### config.mk
export PLATFORM = ihp-sg13g2
export DESIGN_NAME = switch_input_conditioner
export DESIGN_NICKNAME = d
export VERILOG_FILES = /design/src/rtl/switch_input_conditioner.sv
export SDC_FILE = /design/constraint.sdc
export NUM_CORES = 1
export LEC_CHECK = 0
export BUFFER_PORTS_ARGS = -buffer_cell sg13g2_buf_2
export CORE_MARGIN = 20
export CORE_UTILIZATION = 60
export CTS_BUF_LIST = sg13g2_buf_16
export DETAILED_ROUTE_END_ITERATION = 10
export PLACE_DENSITY = 0.91
export SYNTH_ARGS = -nofsm -noshare
export SYNTH_HDL_FRONTEND = slang
export SYNTH_SLANG_ARGS = --single-unit
### constraint.sdc
create_clock -name i_Clk -period 1.8 [get_ports i_Clk]
set_input_delay 0.09 -clock i_Clk [delete_from_list [all_inputs] [get_ports i_Clk]]
set_output_delay 0.09 -clock i_Clk [all_outputs]
set_load 0.01 [all_outputs]
### src/rtl/switch_input_conditioner.sv
// switch_input_conditioner: N independent push-button channels.
// Each channel synchronises, debounces, and produces press and release pulses,
// a toggle bit, and auto-repeat pulses while the button is held.
//
// Ports:
//   i_Clk      system clock
//   i_Reset    synchronous, active-high reset
//   i_Switch   raw asynchronous switch inputs (1 = pressed)
//   o_Level    debounced level
//   o_Press    1-cycle pulse on debounced 0->1
//   o_Release  1-cycle pulse on debounced 1->0
//   o_Toggle   flips on every press
//   o_Repeat   1-cycle auto-repeat pulses while held (tied 0 if REPEAT_DELAY == 0)
module switch_input_conditioner #(
  parameter int unsigned NUM_SWITCHES   = 4,
  parameter int unsigned DEBOUNCE_LIMIT = 250000,
  parameter int unsigned REPEAT_DELAY   = 12500000,
  parameter int unsigned REPEAT_RATE    = 2500000
) (
  input  logic                    i_Clk,
  input  logic                    i_Reset,
  input  logic [NUM_SWITCHES-1:0] i_Switch,
  output logic [NUM_SWITCHES-1:0] o_Level,
  output logic [NUM_SWITCHES-1:0] o_Press,
  output logic [NUM_SWITCHES-1:0] o_Release,
  output logic [NUM_SWITCHES-1:0] o_Toggle,
  output logic [NUM_SWITCHES-1:0] o_Repeat
);

  localparam int unsigned DB_W = $clog2(DEBOUNCE_LIMIT + 1);

  logic [NUM_SWITCHES-1:0] sync_meta;
  logic [NUM_SWITCHES-1:0] sync_q;

  // Two-flop synchroniser for the raw inputs
  always_ff @(posedge i_Clk) begin
    if (i_Reset) begin
      sync_meta <= '0;
      sync_q    <= '0;
    end else begin
      sync_meta <= i_Switch;
      sync_q    <= sync_meta;
    end
  end

  genvar ch;
  generate
    for (ch = 0; ch < NUM_SWITCHES; ch++) begin : g_ch
      logic [DB_W-1:0] db_cnt;
      logic [DB_W-1:0] db_cnt_next;
      logic            level_q, level_next;
      logic            press_q, press_next;
      logic            release_q, release_next;
      logic            toggle_q, toggle_next;

      // Debounce: accept the synchronised value once it has differed from
      // the current level for DEBOUNCE_LIMIT consecutive cycles
      always_comb begin
        db_cnt_next  = db_cnt;
        level_next   = level_q;
        press_next   = 1'b0;
        release_next = 1'b0;
        toggle_next  = toggle_q;
        if (sync_q[ch] == level_q) begin
          db_cnt_next = '0;
        end else if (db_cnt == DB_W'(DEBOUNCE_LIMIT - 1)) begin
          db_cnt_next  = '0;
          level_next   = sync_q[ch];
          press_next   = sync_q[ch];
          release_next = ~sync_q[ch];
          if (sync_q[ch]) begin
            toggle_next = ~toggle_q;
          end
        end else begin
          db_cnt_next = db_cnt + DB_W'(1);
        end
      end

      always_ff @(posedge i_Clk) begin
        if (i_Reset) begin
          db_cnt    <= '0;
          level_q   <= 1'b0;
          press_q   <= 1'b0;
          release_q <= 1'b0;
          toggle_q  <= 1'b0;
        end else begin
          db_cnt    <= db_cnt_next;
          level_q   <= level_next;
          press_q   <= press_next;
          release_q <= release_next;
          toggle_q  <= toggle_next;
        end
      end

      assign o_Level[ch]   = level_q;
      assign o_Press[ch]   = press_q;
      assign o_Release[ch] = release_q;
      assign o_Toggle[ch]  = toggle_q;

      if (REPEAT_DELAY == 0) begin : g_no_repeat
        assign o_Repeat[ch] = 1'b0;
      end else begin : g_repeat
        localparam int unsigned HOLD_MAX =
          (REPEAT_DELAY > REPEAT_RATE) ? REPEAT_DELAY : REPEAT_RATE;
        localparam int unsigned HW = $clog2(HOLD_MAX + 1);
        localparam logic [0:0] WAIT_DELAY = 1'b0;
        localparam logic [0:0] REPEATING  = 1'b1;

        logic [HW-1:0] hold_cnt, hold_cnt_next;
        logic [0:0]    phase_q, phase_next;
        logic          repeat_q, repeat_next;

        // Hold timer; idles while released, and a release edge clears it
        // without emitting a pulse alongside the falling level
        always_comb begin
          hold_cnt_next = hold_cnt;
          phase_next    = phase_q;
          repeat_next   = 1'b0;
          if (!level_q || release_next) begin
            hold_cnt_next = '0;
            phase_next    = WAIT_DELAY;
          end else if (phase_q == WAIT_DELAY &&
                       hold_cnt == HW'(REPEAT_DELAY - 1)) begin
            repeat_next   = 1'b1;
            hold_cnt_next = '0;
            phase_next    = REPEATING;
          end else if (phase_q == REPEATING &&
                       hold_cnt == HW'(REPEAT_RATE - 1)) begin
            repeat_next   = 1'b1;
            hold_cnt_next = '0;
          end else begin
            hold_cnt_next = hold_cnt + HW'(1);
          end
        end

        always_ff @(posedge i_Clk) begin
          if (i_Reset) begin
            hold_cnt <= '0;
            phase_q  <= WAIT_DELAY;
            repeat_q <= 1'b0;
          end else begin
            hold_cnt <= hold_cnt_next;
            phase_q  <= phase_next;
            repeat_q <= repeat_next;
          end
        end

        assign o_Repeat[ch] = repeat_q;
      end
    end
  endgenerate

endmodule

## Yosys cells after proc, flatten, opt, wreduce, memory -nomap -nowiden

Cells that the tools add are included.

| word-level totals | value |
|---|---|
| bits in registers | 200 |
| latch bits | 0 |
| memory bits (writable) | 0 |
| bits in read-only memories | 0 |
| input bits | 6 |
| output and inout port bits | 20 |
| logic and storage cells | 134 |
| memories kept | 0 |

| cells by class | value |
|---|---|
| $add $sub $neg | 8 |
| $mul | 0 |
| divide/modulo/power cells | 0 |
| magnitude comparators | 0 |
| equality and inequality tests | 16 |
| shift-type cells | 0 |
| muxes and demuxes | 16 |
| bitwise operators | 20 |
| reduce and logical (&&, ||, !) cells | 40 |

Operators with widths:

| kind | number |
|---|---|
| 24-bit by 1-bit adder with 24-bit output (second input constant) | 4 |
| 24-bit by 22-bit equality test with 1-bit output (second input constant) | 4 |
| 24-bit equality test (second input constant) | 4 |
| 18-bit by 1-bit adder with 18-bit output (second input constant) | 4 |
| 18-bit equality test (second input constant) | 4 |
| 3-bit OR reduction | 8 |
| 1-bit NOT | 20 |
| 1-bit 2-to-1 mux | 16 |
| 4-bit OR reduction | 4 |
| 3-bit AND reduction | 4 |
| 1-bit logical AND | 8 |
| 2-bit AND reduction | 4 |
| 2-bit OR reduction | 4 |
| 1-bit equality test | 4 |
| 1-bit zero test | 4 |
| 1-bit logical OR | 4 |

## Depth between registers and ports, before layout

Gate-level depths: netlist (run 1).

| depth | value |
|---|---|
| word-level depth | 5 |
| mapped depth | 9 |
| depth with buffers taken out | 5 |

## Worst setup path before layout (run 1)

OpenSTA, ideal clock, no wires.

| timing path | value |
|---|---|
| path type | reg-to-reg |
| start | register g_ch[2].g_repeat.hold_cnt[10] |
| end | register g_ch[2].g_repeat.hold_cnt[18] |
| library setup time | 0.118 ns |
| arrival | 1.048 ns |
| required time | 1.682 ns |
| setup slack | 0.635 ns |
| stages on the path, launching flop included | 10 |
| path buffers | 4 |
| clock period less this slack | 1.165 ns |
| path through | dfrbpq_1 buf_8 and4_1 and2_1 buf_4 nand4_1 nand4_1 buf_8 buf_8 nor2_1 |

| between the ends | value |
|---|---|
| longest elaborated chain between the ends | 3 |
| elaborated cells on any way between the ends | 6 |
| classes of those cells | add/sub (1); eq/ne (2); reduce/logical (3) |

Ends and longest elaborated chain:

| item | line | RTL |
|---|---|---|
| start: declaration | 109 | `logic [HW-1:0] hold_cnt, hold_cnt_next;` |
| start signal: assignment | 142 | `hold_cnt <= hold_cnt_next;` |
| branches (longest 3 deep; another with 24-bit by 1-bit adder with 24-bit output) | - |  |

Parallel ways; which one is timed is not known.
A chain may end at the register's enable or synchronous reset.

## Worst setup path in the final report (run 1)

| timing path | value |
|---|---|
| start | register g_ch[3].g_repeat.hold_cnt[0] |
| end | register g_ch[3].g_repeat.hold_cnt[23] |

| between the ends | value |
|---|---|
| longest elaborated chain between the ends | 3 |
| elaborated cells on any way between the ends | 6 |
| classes of those cells | add/sub (1); eq/ne (2); reduce/logical (3) |

Ends and longest elaborated chain:

| item | line |
|---|---|
| start: declaration | 109 |
| start signal: assignment | 142 |
| branches (longest 3 deep; another with 24-bit by 1-bit adder with 24-bit output) | - |

Parallel ways; which one is timed is not known.

==> metrics.txt, run 1 <==
# TYPE chip_impl_metric gauge
chip_impl_info{name="outcome",value="finished, violations left"} 1
chip_impl_info{name="failed_checks",value="max-fanout violations"} 1
chip_impl_metric{name="vdd.ir_drop.worst",unit="mV"} 8.39
chip_impl_metric{name="timing.final.hold_violations",unit=""} 0
chip_impl_metric{name="path_max_fanout",unit=""} 5
chip_impl_metric{name="grt_pass1_vias",unit=""} 7237
chip_impl_metric{name="number_of_max_fanout_violations_in_the_final_report",unit=""} 1
chip_impl_metric{name="syn_to_final_growth",unit="%"} 18.8
chip_impl_info{name="synth.largest_area_cell",value="sg13g2_dfrbpq_1"} 1
chip_impl_metric{name="syn_inst",unit=""} 1025
chip_impl_metric{name="buffers_inserted_during_post_cts_setup_optimization",unit=""} 0
chip_impl_metric{name="placeableCoreArea",unit="mm2"} 0.0296
chip_impl_metric{name="placement.io_buffers",unit=""} 25
chip_impl_metric{name="powerDensity",unit="mW/mm2"} 536
chip_impl_metric{name="drt_pre_antenna_iters",unit=""} 5
chip_impl_metric{name="drt_iter0_markers",unit=""} 451
chip_impl_metric{name="grt_max_degree",unit=""} 17
chip_impl_metric{name="floorplan.initialDensity",unit=""} 0.617
chip_impl_metric{name="row_count",unit=""} 45
chip_impl_metric{name="route.detailed.wl_per_inst",unit="um"} 21.1
chip_impl_metric{name="avgViaCountPerCell",unit=""} 5.63
chip_impl_metric{name="fmaxAchievable",unit="MHz"} 635
chip_impl_metric{name="path_clk_slew",unit="ps"} 20
chip_impl_metric{name="synth.distinct_cells",unit=""} 35
chip_impl_metric{name="wire_length_of_the_first_global_routing_pass",unit="um"} 43900
chip_impl_metric{name="proportion_of_netlist_area_held_by_the_largest_area_contributor",unit=""} 0.536
chip_impl_metric{name="synth.ff_latch_count",unit=""} 200
chip_impl_metric{name="nets",unit=""} 1274
chip_impl_metric{name="worst_clock_skew",unit="ps"} 7.35
chip_impl_info{name="end_kind",value="flip-flop"} 1
chip_impl_metric{name="worstSkewPairLatency",unit="ps"} 290
chip_impl_metric{name="post_synth_instance_area",unit="mm2"} 0.0183
chip_impl_metric{name="cts_hold_buffers",unit=""} 5
chip_impl_metric{name="cts_resized",unit=""} 0
chip_impl_metric{name="die_height",unit="um"} 215
chip_impl_metric{name="yosysWarnings",unit=""} 1
chip_impl_metric{name="fin_util",unit=""} 0.733
chip_impl_metric{name="finalWorstPathRequiredPeriod",unit="ps"} 1580
chip_impl_info{name="rsz_0062_raised_after_global_routing",value="no"} 1
chip_impl_metric{name="dp.final_hpwl",unit="um"} 18700
chip_impl_metric{name="max-clock-path-buffers",unit=""} 3
chip_impl_metric{name="grt.total_usage",unit=""} 0.0795
chip_impl_metric{name="layout_cell_share_with_drive_strength_beyond_1",unit=""} 0.0808
chip_impl_metric{name="cp_data_required_time",unit="ps"} 1940
chip_impl_metric{name="slew_headroom",unit=""} 0.817
chip_impl_metric{name="detailroute.via_count",unit=""} 7173
chip_impl_info{name="timing.setup.critical_path_class",value="flip-flop to flip-flop"} 1
chip_impl_info{name="cts_tree",value="done"} 1
chip_impl_metric{name="grt_antenna_before_repair",unit=""} 0
chip_impl_metric{name="number_of_well_taps",unit=""} 0
chip_impl_metric{name="maximum_capacitance_violations",unit=""} 0
chip_impl_info{name="cts-root-buf",value="sg13g2_buf_16"} 1
chip_impl_metric{name="proportion_of_synthesized_chip_area_in_sequential_cells",unit=""} 0.536
chip_impl_metric{name="routed_wl",unit="um"} 26900
chip_impl_metric{name="leak",unit="nW"} 640
chip_impl_metric{name="clock_tree.htree_level_count",unit=""} 5
chip_impl_metric{name="place_congestion",unit=""} 0.482
chip_impl_metric{name="worstPathArrival",unit="ps"} 1720
chip_impl_metric{name="die_w",unit="um"} 215
chip_impl_metric{name="worst_hold_slack",unit="ps"} 256
chip_impl_metric{name="post-route-drc-count",unit=""} 0
chip_impl_metric{name="ios",unit=""} 26
chip_impl_metric{name="finalSetupViolCount",unit=""} 0
chip_impl_metric{name="synthesis.area_per_instance",unit="um2"} 17.8
chip_impl_metric{name="grt_overflow",unit=""} 0
chip_impl_info{name="post_synth_main_area_contributors",value="sg13g2_dfrbpq_1 54%, sg13g2_xor2_1 7.6%, sg13g2_nor2_1 6.7%"} 1
chip_impl_metric{name="numCtsBuffers",unit=""} 49
chip_impl_info{name="synth-main-ff-cell",value="sg13g2_dfrbpq_1"} 1
chip_impl_metric{name="die_area",unit="mm2"} 0.0460
chip_impl_info{name="min_path_type",value="flip-flop to flip-flop"} 1
chip_impl_metric{name="postRouteAntennaNets",unit=""} 0
chip_impl_metric{name="num_antenna_cells",unit=""} 0
chip_impl_metric{name="final.period_utilization",unit=""} 0.875
chip_impl_metric{name="fin_total_pwr",unit="mW"} 11.6
chip_impl_metric{name="cts.sink_count",unit=""} 200
chip_impl_metric{name="max_slew.worst_pin.slew",unit="ps"} 459
chip_impl_metric{name="drv_slew",unit=""} 0
chip_impl_metric{name="totalNegativeSetupSlack",unit="ps"} 0
chip_impl_info{name="start_kind",value="flip-flop"} 1
## final timing paths
path | from | end | slack [ps] | cells past startpoint
max | g_ch[3].g_repeat.hold_cnt[0] | g_ch[3].g_repeat.hold_cnt[23] | 220 | 6
min | sync_meta[3] | sync_q[3] | 260 | 1
max reg2reg | g_ch[3].g_repeat.hold_cnt[0] | g_ch[3].g_repeat.hold_cnt[23] | 220 | 6
min reg2reg | sync_meta[3] | sync_q[3] | 260 | 1
## layout by cell type (no fill, tap or decap), drive strengths merged
cell         instances
nor2b               15
buf                114
a21o                 3
nand2               67
dlygate4sd3          5
a21oi               14
or3                  4
tiehi              200
nand3b               2
mux2                 4
nor2               174
nand2b              20
xnor2               67
xor2                96
and3                 5
nand4               54
nand3               58
dfrbpq             200
nor4                41
inv                 44
and2                16
and4                 7
or2                  7
o21ai                6
or4                  2
nor3                49
## state kept, by name, summed over array words and instances, names as in the netlist
register / count
g_ch.press_q: 4
g_ch.g_repeat.repeat_q: 4
sync_meta: 4
sync_q: 4
g_ch.g_repeat.phase_q: 4
g_ch.release_q: 4
g_ch.toggle_q: 4
g_ch.level_q: 4
g_ch.db_cnt: 72
g_ch.g_repeat.hold_cnt: 96
## layout make-up
cell class              instances  area (um2)
flip-flops and latches        200        9800
clock inverters                 8        43.5
inverters                      36         196
clock buffers                  49        2220
repair buffers                 70         602
multi-input cells             711        7400
fillers                      1189        7930
tie cells                     200        1450
## report_power, final
| group | internal (mW) | switching [mW] |
|---|---|---|
| clock | 3.95 | 1.55 |
| sequential | 6.04 | 0.00535 |
| combinational | 0.0196 | 0.0727 |
## critical path: stages (launching register included)
cell,delay [ps]
sg13g2_dfrbpq_1,230
sg13g2_nand4_1,170
sg13g2_nor4_1,440
sg13g2_buf_1,220
sg13g2_nand3_1,130
sg13g2_xor2_1,120
sg13g2_nor3_1,120
## cell usage after synthesis, types with 14 or more instances
library cell	n
sg13g2_nand2b_1	19
sg13g2_nor2_1	169
sg13g2_nand3_1	58
sg13g2_nor2b_1	15
sg13g2_nand2_1	66
sg13g2_xnor2_1	67
sg13g2_nor3_2	14
sg13g2_nor4_1	36
sg13g2_buf_2	23
sg13g2_nand4_1	54
sg13g2_inv_1	36
sg13g2_and2_1	16
sg13g2_xor2_1	96
sg13g2_nor3_1	35
sg13g2_dfrbpq_1	200
sg13g2_buf_1	34
## kinds of logic (layout without fill, tap and decap cells)
| logic type | after synthesis | in the layout | synth area share |
|---|---|---|---|
| mux | 4 | 4 | 0.00397 |
| buf+inv | 113 | 163 | 0.0589 |
| flops | 200 | 200 | 0.536 |
| xor+xnor | 163 | 163 | 0.129 |
| simple gates | 521 | 521 | 0.259 |
| other cells | 1 | 200 | 0.000397 |
| compound gates | 23 | 23 | 0.0123 |
## stage by stage
stage / area (um2) / worst slack (ps) / std cells
6_report: 21700 / 225 / 1274
5_1_grt: 21700 / 66.9 / 1274
4_1_cts: 21700 / 241 / 1274
3_5_place_dp: 19400 / 279 / 1212
3_3_place_gp: 19400 / 353 / 1212
2_1_floorplan: 19700 / 635 / 1224
## layer usage
metal	wire, um	global-route usage	up-vias
Metal5	26	0	-
Metal3	10000	0.107	160
Metal4	775	0.000582	6
Metal1	-	-	3837
Metal2	16000	0.224	3170
Note: power is estimated with default switching activity, not from simulation.
==> run 2, diff against run 1 <==
--- a/config.mk
+++ b/config.mk
@@ -6,11 +6,13 @@
 export NUM_CORES = 1
 export LEC_CHECK = 0
 export BUFFER_PORTS_ARGS = -buffer_cell sg13g2_buf_2
+export CELL_PAD_IN_SITES_DETAIL_PLACEMENT = 1
+export CELL_PAD_IN_SITES_GLOBAL_PLACEMENT = 2
 export CORE_MARGIN = 20
-export CORE_UTILIZATION = 60
+export CORE_UTILIZATION = 47
 export CTS_BUF_LIST = sg13g2_buf_16
 export DETAILED_ROUTE_END_ITERATION = 10
-export PLACE_DENSITY = 0.91
+export PLACE_DENSITY = 0.95
 export SYNTH_ARGS = -nofsm -noshare
 export SYNTH_HDL_FRONTEND = slang
 export SYNTH_SLANG_ARGS = --single-unit
==> run 2 against run 1 <==
  * The run still ends with max-fanout violations unresolved
  * Design area about the same
  * Wire length increased by 6.4%
  * Maximum frequency is 1.2% higher
  * First-iteration DRC count fell by 39%
  * Clock-buffer cell count stayed put
  * Core utilization fell by 16 points
  * Die area increased by 22%
  * Register-to-register slack gained 20 ps
  * Via count shrank 1.9%
  * Total power rose by 0.29%
  * Largest cell class unchanged
  * Largest power group unchanged
  * Highest routed layer is now Metal4
==> metrics.txt, run 2 (synthesized netlist as in run 1, its figures left out) <==
# TYPE chip_impl_metric gauge
chip_impl_metric{name="number_of_max_fanout_violations_in_the_final_report",unit=""} 1
chip_impl_metric{name="die_height",unit="um"} 237
chip_impl_metric{name="post-route-drc-count",unit=""} 0
chip_impl_metric{name="nets",unit=""} 1276
chip_impl_metric{name="buffers_inserted_during_post_cts_setup_optimization",unit=""} 0
chip_impl_metric{name="cts_resized",unit=""} 0
chip_impl_metric{name="grt.total_usage",unit=""} 0.0703
chip_impl_info{name="cts-root-buf",value="sg13g2_buf_16"} 1
chip_impl_metric{name="grt_antenna_before_repair",unit=""} 0
chip_impl_metric{name="fin_total_pwr",unit="mW"} 11.7
chip_impl_metric{name="ios",unit=""} 26
chip_impl_metric{name="placed_area",unit="mm2"} 0.0194
chip_impl_metric{name="detailroute.via_count",unit=""} 7039
chip_impl_info{name="top_register",value="g_ch.g_repeat.hold_cnt"} 1
chip_impl_metric{name="max_slew.worst_pin.slew",unit="ps"} 398
chip_impl_metric{name="leak",unit="nW"} 1000
chip_impl_metric{name="grt_max_degree",unit=""} 17
chip_impl_metric{name="placement.io_buffers",unit=""} 25
chip_impl_metric{name="timing.critical_path.slowest_cell_delay",unit="ps"} 250
chip_impl_metric{name="drt_iter0_markers",unit=""} 274
chip_impl_metric{name="number_of_well_taps",unit=""} 0
chip_impl_metric{name="row_count",unit=""} 51
chip_impl_metric{name="largest_register_ff_count",unit=""} 96
chip_impl_metric{name="drt_pre_antenna_iters",unit=""} 4
chip_impl_metric{name="die_area",unit="mm2"} 0.0563
chip_impl_info{name="critical-path-top-cell-by-count",value="sg13g2_buf_1"} 1
chip_impl_metric{name="stdcell_count",unit=""} 1276
chip_impl_info{name="startpoint",value="g_ch[3].db_cnt[0]"} 1
chip_impl_metric{name="dp.cells",unit=""} 1215
chip_impl_metric{name="cts.sink_count",unit=""} 200
chip_impl_info{name="start_kind",value="flip-flop"} 1
chip_impl_metric{name="wire_length_of_the_first_global_routing_pass",unit="um"} 47900
chip_impl_metric{name="slew_headroom",unit=""} 0.841
chip_impl_metric{name="maximum_capacitance_violations",unit=""} 0
chip_impl_info{name="min_path_type",value="input port to flip-flop"} 1
chip_impl_info{name="timing.setup.critical_path_class",value="flip-flop to flip-flop"} 1
chip_impl_metric{name="vdd.ir_drop.worst",unit="mV"} 11.4
chip_impl_metric{name="path_max_fanout",unit=""} 8
chip_impl_metric{name="cts_hold_buffers",unit=""} 4
chip_impl_metric{name="number_of_buffers_and_inverters_on_the_critical_path",unit=""} 2
chip_impl_info{name="end_kind",value="flip-flop"} 1
chip_impl_metric{name="timing.final.hold_violations",unit=""} 0
chip_impl_metric{name="placeableCoreArea",unit="mm2"} 0.0379
chip_impl_metric{name="totalNegativeSetupSlack",unit="ps"} 0
chip_impl_info{name="cell_type_of_the_slowest_stage_on_the_worst_timing_path",value="sg13g2_buf_1"} 1
chip_impl_info{name="path_cells",value="nand3_1, nor2_2, nand4_1, o21ai_1, buf_1, buf_1, nor3_1"} 1
chip_impl_metric{name="numCtsBuffers",unit=""} 49
chip_impl_metric{name="post-route-cell-area",unit="mm2"} 0.0217
chip_impl_metric{name="die_w",unit="um"} 237
chip_impl_info{name="outcome",value="finished, violations left"} 1
chip_impl_metric{name="floorplan.initialDensity",unit=""} 0.482
chip_impl_info{name="failed_checks",value="max-fanout violations"} 1
chip_impl_metric{name="avgViaCountPerCell",unit=""} 5.52
chip_impl_info{name="holdCritStartpoint",value="i_Reset"} 1
chip_impl_metric{name="powerDensity",unit="mW/mm2"} 538
chip_impl_metric{name="cp_data_required_time",unit="ps"} 1960
chip_impl_metric{name="n_fill_cell",unit=""} 2416
chip_impl_metric{name="layout_cell_share_with_drive_strength_beyond_1",unit=""} 0.0807
chip_impl_metric{name="worstPathArrival",unit="ps"} 1710
chip_impl_metric{name="grt_pass1_vias",unit=""} 7683
chip_impl_info{name="layout_common_cells",value="200 x sg13g2_dfrbpq_1, 200 x sg13g2_tiehi, 169 x sg13g2_nor2_1, 96 x sg13g2_xor2_1, 67 x sg13g2_xnor2_1"} 1
chip_impl_info{name="cts_tree",value="done"} 1
chip_impl_info{name="startpoint_of_the_worst_slack_reg_to_reg_timing_path",value="g_ch[3].db_cnt[0]"} 1
chip_impl_metric{name="final.period_utilization",unit=""} 0.864
chip_impl_metric{name="max-clock-path-buffers",unit=""} 3
chip_impl_metric{name="fin_ws",unit="ps"} 244
chip_impl_metric{name="fmaxAchievable",unit="MHz"} 643
chip_impl_info{name="worst_path_dominant_cell_family",value="simple AND/OR/NAND/NOR gates"} 1
chip_impl_metric{name="num_antenna_cells",unit=""} 0
chip_impl_metric{name="worstSkewPairLatency",unit="ps"} 290
chip_impl_metric{name="path_clk_slew",unit="ps"} 20
chip_impl_metric{name="finalWorstPathRequiredPeriod",unit="ps"} 1560
chip_impl_metric{name="finalSetupViolCount",unit=""} 0
chip_impl_metric{name="place_congestion",unit=""} 0.468
chip_impl_metric{name="grt_overflow",unit=""} 0
chip_impl_metric{name="fin_util",unit=""} 0.572
chip_impl_metric{name="postRouteAntennaNets",unit=""} 0
chip_impl_metric{name="worst_hold_slack",unit="ps"} 100
chip_impl_metric{name="drv_slew",unit=""} 0
chip_impl_metric{name="placement.setup.worst_slack",unit="ps"} 276
chip_impl_info{name="rsz_0062_raised_after_global_routing",value="no"} 1
chip_impl_metric{name="routed_wl",unit="um"} 28600
chip_impl_info{name="reg_top3",value="g_ch.g_repeat.hold_cnt: 96 flops, g_ch.db_cnt: 72 flops"} 1
chip_impl_metric{name="route.detailed.wl_per_inst",unit="um"} 22.4
chip_impl_metric{name="syn_to_final_growth",unit="%"} 18.8
chip_impl_metric{name="clock_tree.htree_level_count",unit=""} 5
chip_impl_metric{name="dp.final_hpwl",unit="um"} 20500
chip_impl_metric{name="worst_clock_skew",unit="ps"} 5.58
-- run 2: changes by cell type in the layout (fill, tap and decap cells not counted) --
cell and change:
sg13g2_buf_1 +3, sg13g2_dlygate4sd3_1 -1
-- run 2: metal layers --
| layer | track usage | vias to the layer above | share of wire | wire length, um |
|---|---|---|---|---|
| Metal4 | 0.00117 | 0 | 0.0089 | 255 |
| Metal1 | - | 3837 | - | - |
| Metal2 | 0.192 | 3149 | 0.60 | 17200 |
| Metal3 | 0.0982 | 53 | 0.39 | 11100 |
| Metal5 | 0 | - | 0 | 0 |
-- run 2: final cells by class --
| type | instances | area, um2 | share of cell area |
|---|---|---|---|
| flip-flops and latches | 200 | 9800 | 0.451 |
| clock inverters | 8 | 43.5 | 0.00201 |
| repair buffers | 72 | 608 | 0.0280 |
| tie cells | 200 | 1450 | 0.0668 |
| clock buffers | 49 | 2220 | 0.102 |
| inverters | 36 | 196 | 0.00902 |
| multi-input cells | 711 | 7400 | 0.341 |
-- run 2: tightest hold or removal path, stage by stage --
cell	delay (ps)
sg13g2_buf_2	90
sg13g2_nor2b_1	80
sg13g2_nand2_1	50
sg13g2_a21oi_1	40
-- run 2: where the power goes --
group	switching, mW	internal (mW)	total, mW
registers	0.00576	6.04	6.04
logic	0.0730	0.0194	0.0925
clock network	1.58	3.96	5.54
total	1.66	10.0	11.7
-- run 2: path summary, 6_finish.rpt --
check | slack (ps) | cells after the start | to
hold reg to reg | 260 | 1 | sync_q[2]
setup reg to reg | 240 | 7 | g_ch[3].g_repeat.hold_cnt[10]
hold / removal | 100 | 4 | g_ch[2].g_repeat.phase_q
setup / recovery | 240 | 7 | g_ch[3].g_repeat.hold_cnt[10]
==> run 3, diff against run 2 <==
--- a/config.mk
+++ b/config.mk
@@ -5,11 +5,12 @@
 export SDC_FILE = /design/constraint.sdc
 export NUM_CORES = 1
 export LEC_CHECK = 0
+export ABC_AREA = 1
 export BUFFER_PORTS_ARGS = -buffer_cell sg13g2_buf_2
 export CELL_PAD_IN_SITES_DETAIL_PLACEMENT = 1
 export CELL_PAD_IN_SITES_GLOBAL_PLACEMENT = 2
 export CORE_MARGIN = 20
-export CORE_UTILIZATION = 47
+export CORE_UTILIZATION = 45
 export CTS_BUF_LIST = sg13g2_buf_16
 export DETAILED_ROUTE_END_ITERATION = 10
 export PLACE_DENSITY = 0.95
==> run 3 against run 2 <==
  * The run still ends with max-fanout violations unresolved
  * First-iteration DRC count up 6.6%
  * Largest cell class unchanged
  * Wire length up 3.3%
  * Register-to-register slack got worse by 230 ps
  * Clock power about the same
==> metrics.txt, run 3 <==
# TYPE chip_impl_metric gauge
chip_impl_metric{name="worstPathArrival",unit="ps"} 1940
chip_impl_metric{name="layout_cell_share_with_drive_strength_beyond_1",unit=""} 0.134
chip_impl_metric{name="timing.critical_path.slowest_cell_delay",unit="ps"} 200
chip_impl_metric{name="max_slew.worst_pin.slew",unit="ps"} 361
chip_impl_info{name="outcome",value="finished, violations left"} 1
chip_impl_metric{name="synthesis.area_per_instance",unit="um2"} 15.8
chip_impl_metric{name="totalNegativeSetupSlack",unit="ps"} 0
chip_impl_metric{name="dp.final_hpwl",unit="um"} 19800
chip_impl_metric{name="worstSkewPairLatency",unit="ps"} 290
chip_impl_metric{name="drv_slew",unit=""} 0
chip_impl_metric{name="nets",unit=""} 1461
chip_impl_metric{name="leak",unit="nW"} 873
chip_impl_metric{name="floorplan.initialDensity",unit=""} 0.465
chip_impl_metric{name="syn_inst",unit=""} 1080
chip_impl_metric{name="syn_to_final_growth",unit="%"} 28.5
chip_impl_info{name="cts-root-buf",value="sg13g2_buf_16"} 1
chip_impl_metric{name="grt_max_degree",unit=""} 17
chip_impl_metric{name="postRouteAntennaNets",unit=""} 0
chip_impl_metric{name="drt_iter0_markers",unit=""} 292
chip_impl_info{name="rsz_0062_raised_after_global_routing",value="yes"} 1
chip_impl_metric{name="timing.final.hold_violations",unit=""} 0
chip_impl_metric{name="clock_tree.htree_level_count",unit=""} 5
chip_impl_info{name="reg_top3",value="g_ch.g_repeat.hold_cnt: 96 flops, g_ch.db_cnt: 72 flops"} 1
chip_impl_info{name="holdCritStartpoint",value="sync_meta[2]"} 1
chip_impl_metric{name="post-route-drc-count",unit=""} 0
chip_impl_metric{name="synth.distinct_cells",unit=""} 28
chip_impl_metric{name="detailroute.via_count",unit=""} 7631
chip_impl_metric{name="powerDensity",unit="mW/mm2"} 530
chip_impl_metric{name="power_frac_seq",unit=""} 0.519
chip_impl_metric{name="die_w",unit="um"} 235
chip_impl_metric{name="maximum_capacitance_violations",unit=""} 0
chip_impl_metric{name="die_area",unit="mm2"} 0.0552
chip_impl_metric{name="grt_overflow",unit=""} 0
chip_impl_metric{name="multiInputGateArea",unit="mm2"} 0.00624
chip_impl_metric{name="proportion_of_netlist_area_held_by_the_largest_area_contributor",unit=""} 0.573
chip_impl_metric{name="comb_power_share",unit=""} 0.008
chip_impl_info{name="synth.largest_area_cell",value="sg13g2_dfrbpq_1"} 1
chip_impl_metric{name="worst_hold_slack",unit="ps"} 260
chip_impl_info{name="start_kind",value="flip-flop"} 1
chip_impl_metric{name="number_of_buffers_and_inverters_on_the_critical_path",unit=""} 10
chip_impl_info{name="min_path_type",value="flip-flop to flip-flop"} 1
chip_impl_metric{name="proportion_of_synthesized_chip_area_in_sequential_cells",unit=""} 0.573
chip_impl_metric{name="finalWorstPathRequiredPeriod",unit="ps"} 1790
chip_impl_metric{name="clockPowerShare",unit=""} 0.473
chip_impl_info{name="path_cells",value="nand2_2, nor2b_2, nand2_2, nor2_2, nand2_2, nor3_2, buf_1, buf_1, buf_1, buf_1, buf_1, buf_1, buf_1, buf_1, buf_1, buf_1, nor2_1, nor3_1"} 1
chip_impl_metric{name="n_fill_cell",unit=""} 2475
chip_impl_metric{name="route.detailed.wl_per_inst",unit="um"} 20.2
chip_impl_metric{name="synth.ff_latch_count",unit=""} 200
chip_impl_metric{name="cp_data_required_time",unit="ps"} 1950
chip_impl_info{name="top_register",value="g_ch.g_repeat.hold_cnt"} 1
chip_impl_metric{name="placement.io_buffers",unit=""} 25
chip_impl_metric{name="number_of_well_taps",unit=""} 0
chip_impl_info{name="most_common_cell_after_layout_fill_and_taps_aside",value="sg13g2_tiehi"} 1
chip_impl_metric{name="total_switching_power",unit="mW"} 1.64
chip_impl_metric{name="fin_util",unit=""} 0.598
chip_impl_metric{name="slew_headroom",unit=""} 0.856
chip_impl_info{name="synth-main-ff-cell",value="sg13g2_dfrbpq_1"} 1
chip_impl_metric{name="max-clock-path-buffers",unit=""} 3
chip_impl_info{name="critical-path-top-cell-by-count",value="sg13g2_buf_1"} 1
chip_impl_metric{name="grt_pass1_vias",unit=""} 7878
chip_impl_metric{name="vdd.ir_drop.worst",unit="mV"} 10.5
chip_impl_metric{name="path_clk_slew",unit="ps"} 20
chip_impl_info{name="post_synth_main_area_contributors",value="sg13g2_dfrbpq_1 57%, sg13g2_nor2_1 8.5%, sg13g2_nor3_1 8.1%"} 1
chip_impl_info{name="cell_type_of_the_slowest_stage_on_the_worst_timing_path",value="sg13g2_dfrbpq_1"} 1
chip_impl_metric{name="ios",unit=""} 26
chip_impl_metric{name="p_int",unit="mW"} 10.0
chip_impl_metric{name="largest_register_ff_count",unit=""} 96
chip_impl_info{name="startpoint",value="g_ch[2].db_cnt[0]"} 1
chip_impl_info{name="failed_checks",value="max-fanout violations"} 1
chip_impl_metric{name="routed_wl",unit="um"} 29600
chip_impl_metric{name="avgViaCountPerCell",unit=""} 5.22
chip_impl_metric{name="place_congestion",unit=""} 0.455
chip_impl_info{name="post_synth_most_frequent_cells",value="200 x sg13g2_dfrbpq_1, 200 x sg13g2_nor2_1, 167 x sg13g2_inv_1"} 1
chip_impl_metric{name="final.period_utilization",unit=""} 0.994
chip_impl_metric{name="post_synth_instance_area",unit="mm2"} 0.0171
chip_impl_info{name="startpoint_of_the_worst_slack_reg_to_reg_timing_path",value="g_ch[2].db_cnt[0]"} 1
chip_impl_metric{name="power.switching_fraction",unit=""} 0.140
chip_impl_metric{name="finalSetupViolCount",unit=""} 0
chip_impl_metric{name="path_max_fanout",unit=""} 3
chip_impl_metric{name="wire_length_of_the_first_global_routing_pass",unit="um"} 45900
chip_impl_metric{name="yosysWarnings",unit=""} 1
chip_impl_metric{name="num_antenna_cells",unit=""} 0
chip_impl_metric{name="row_count",unit=""} 50
chip_impl_metric{name="number_of_max_fanout_violations_in_the_final_report",unit=""} 1
chip_impl_metric{name="worst_clock_skew",unit="ps"} 5.06
chip_impl_info{name="end_kind",value="flip-flop"} 1
chip_impl_metric{name="fin_total_pwr",unit="mW"} 11.7
chip_impl_metric{name="cts.sink_count",unit=""} 200
chip_impl_metric{name="drt_pre_antenna_iters",unit=""} 4
chip_impl_metric{name="placeableCoreArea",unit="mm2"} 0.0367
chip_impl_metric{name="fmaxAchievable",unit="MHz"} 559
chip_impl_metric{name="grt_antenna_before_repair",unit=""} 0
chip_impl_info{name="layout_common_cells",value="200 x sg13g2_tiehi, 195 x sg13g2_nor2_1, 192 x sg13g2_dfrbpq_1, 175 x sg13g2_inv_1, 148 x sg13g2_nor3_1"} 1
chip_impl_metric{name="grt.total_usage",unit=""} 0.0678
chip_impl_metric{name="die_height",unit="um"} 235
chip_impl_info{name="worst_path_dominant_cell_family",value="buffers and inverters"} 1
chip_impl_metric{name="numCtsBuffers",unit=""} 49
chip_impl_info{name="cts_tree",value="done"} 1
chip_impl_info{name="timing.setup.critical_path_class",value="flip-flop to flip-flop"} 1
chip_impl_metric{name="seqCellArea",unit="mm2"} 0.00981
[run 3: worst paths after layout]
kind,end,slack [ps],depth (start not counted)
setup reg to reg,g_ch[2].db_cnt[8],10,18
setup / recovery,g_ch[2].db_cnt[8],10,18
hold / removal,sync_q[2],260,1
hold reg to reg,sync_q[2],260,1
[run 3: kinds of logic (layout without fill, tap and decap cells)]
group / after synthesis / count (layout) / share of synthesized area
AND/OR/NAND/NOR: 617 / 617 / 0.324
buffers and inverters: 206 / 388 / 0.0701
flip-flops: 200 / 200 / 0.573
AO/OA/AOI/OAI: 47 / 47 / 0.0254
XOR/XNOR: 9 / 9 / 0.00764
other: 1 / 200 / 0.000424
[run 3: layout make-up]
class | instances | area share
tie cells | 200 | 0.0660
repair buffers | 163 | 0.0588
inverters | 168 | 0.0419
flip-flops and latches | 200 | 0.446
multi-input cells | 673 | 0.284
clock buffers | 49 | 0.101
clock inverters | 8 | 0.00198
[run 3: stage by stage]
stage / instances / worst slack, ps / area (um2)
floorplan: 1279 / 314 / 18500
global route: 1461 / -113 / 22000
finish: 1461 / 11.4 / 22000
CTS: 1356 / 13.2 / 21100
global placement: 1292 / 83.1 / 18700
detailed placement: 1292 / 42.4 / 18700
[run 3: power by group through the flow]
stage	Sequential, mW	Combinational, mW	Clock (mW)
floorplan	6.08	0.0618	0
global placement	6.08	0.0748	0
finish	6.04	0.0914	5.52
CTS	6.04	0.0821	5.59
global route	6.04	0.106	5.77
detailed placement	6.09	0.0751	0
[run 3: metal layers]
metal / share of wire / wire [um] / GRT usage
Metal2: 0.59 / 17500 / 0.176
Metal3: 0.40 / 11700 / 0.103
Metal4: 0.012 / 344 / 0
Metal5: 0 / 0 / 0
[run 3: repair_timing]
action,CTS,global route
gates resized for setup,1,39
setup buffers,2,106
hold buffers,5,0
pin swaps,1,54
endpoints found under the setup margin,2,71
endpoints found under the hold margin,6,0
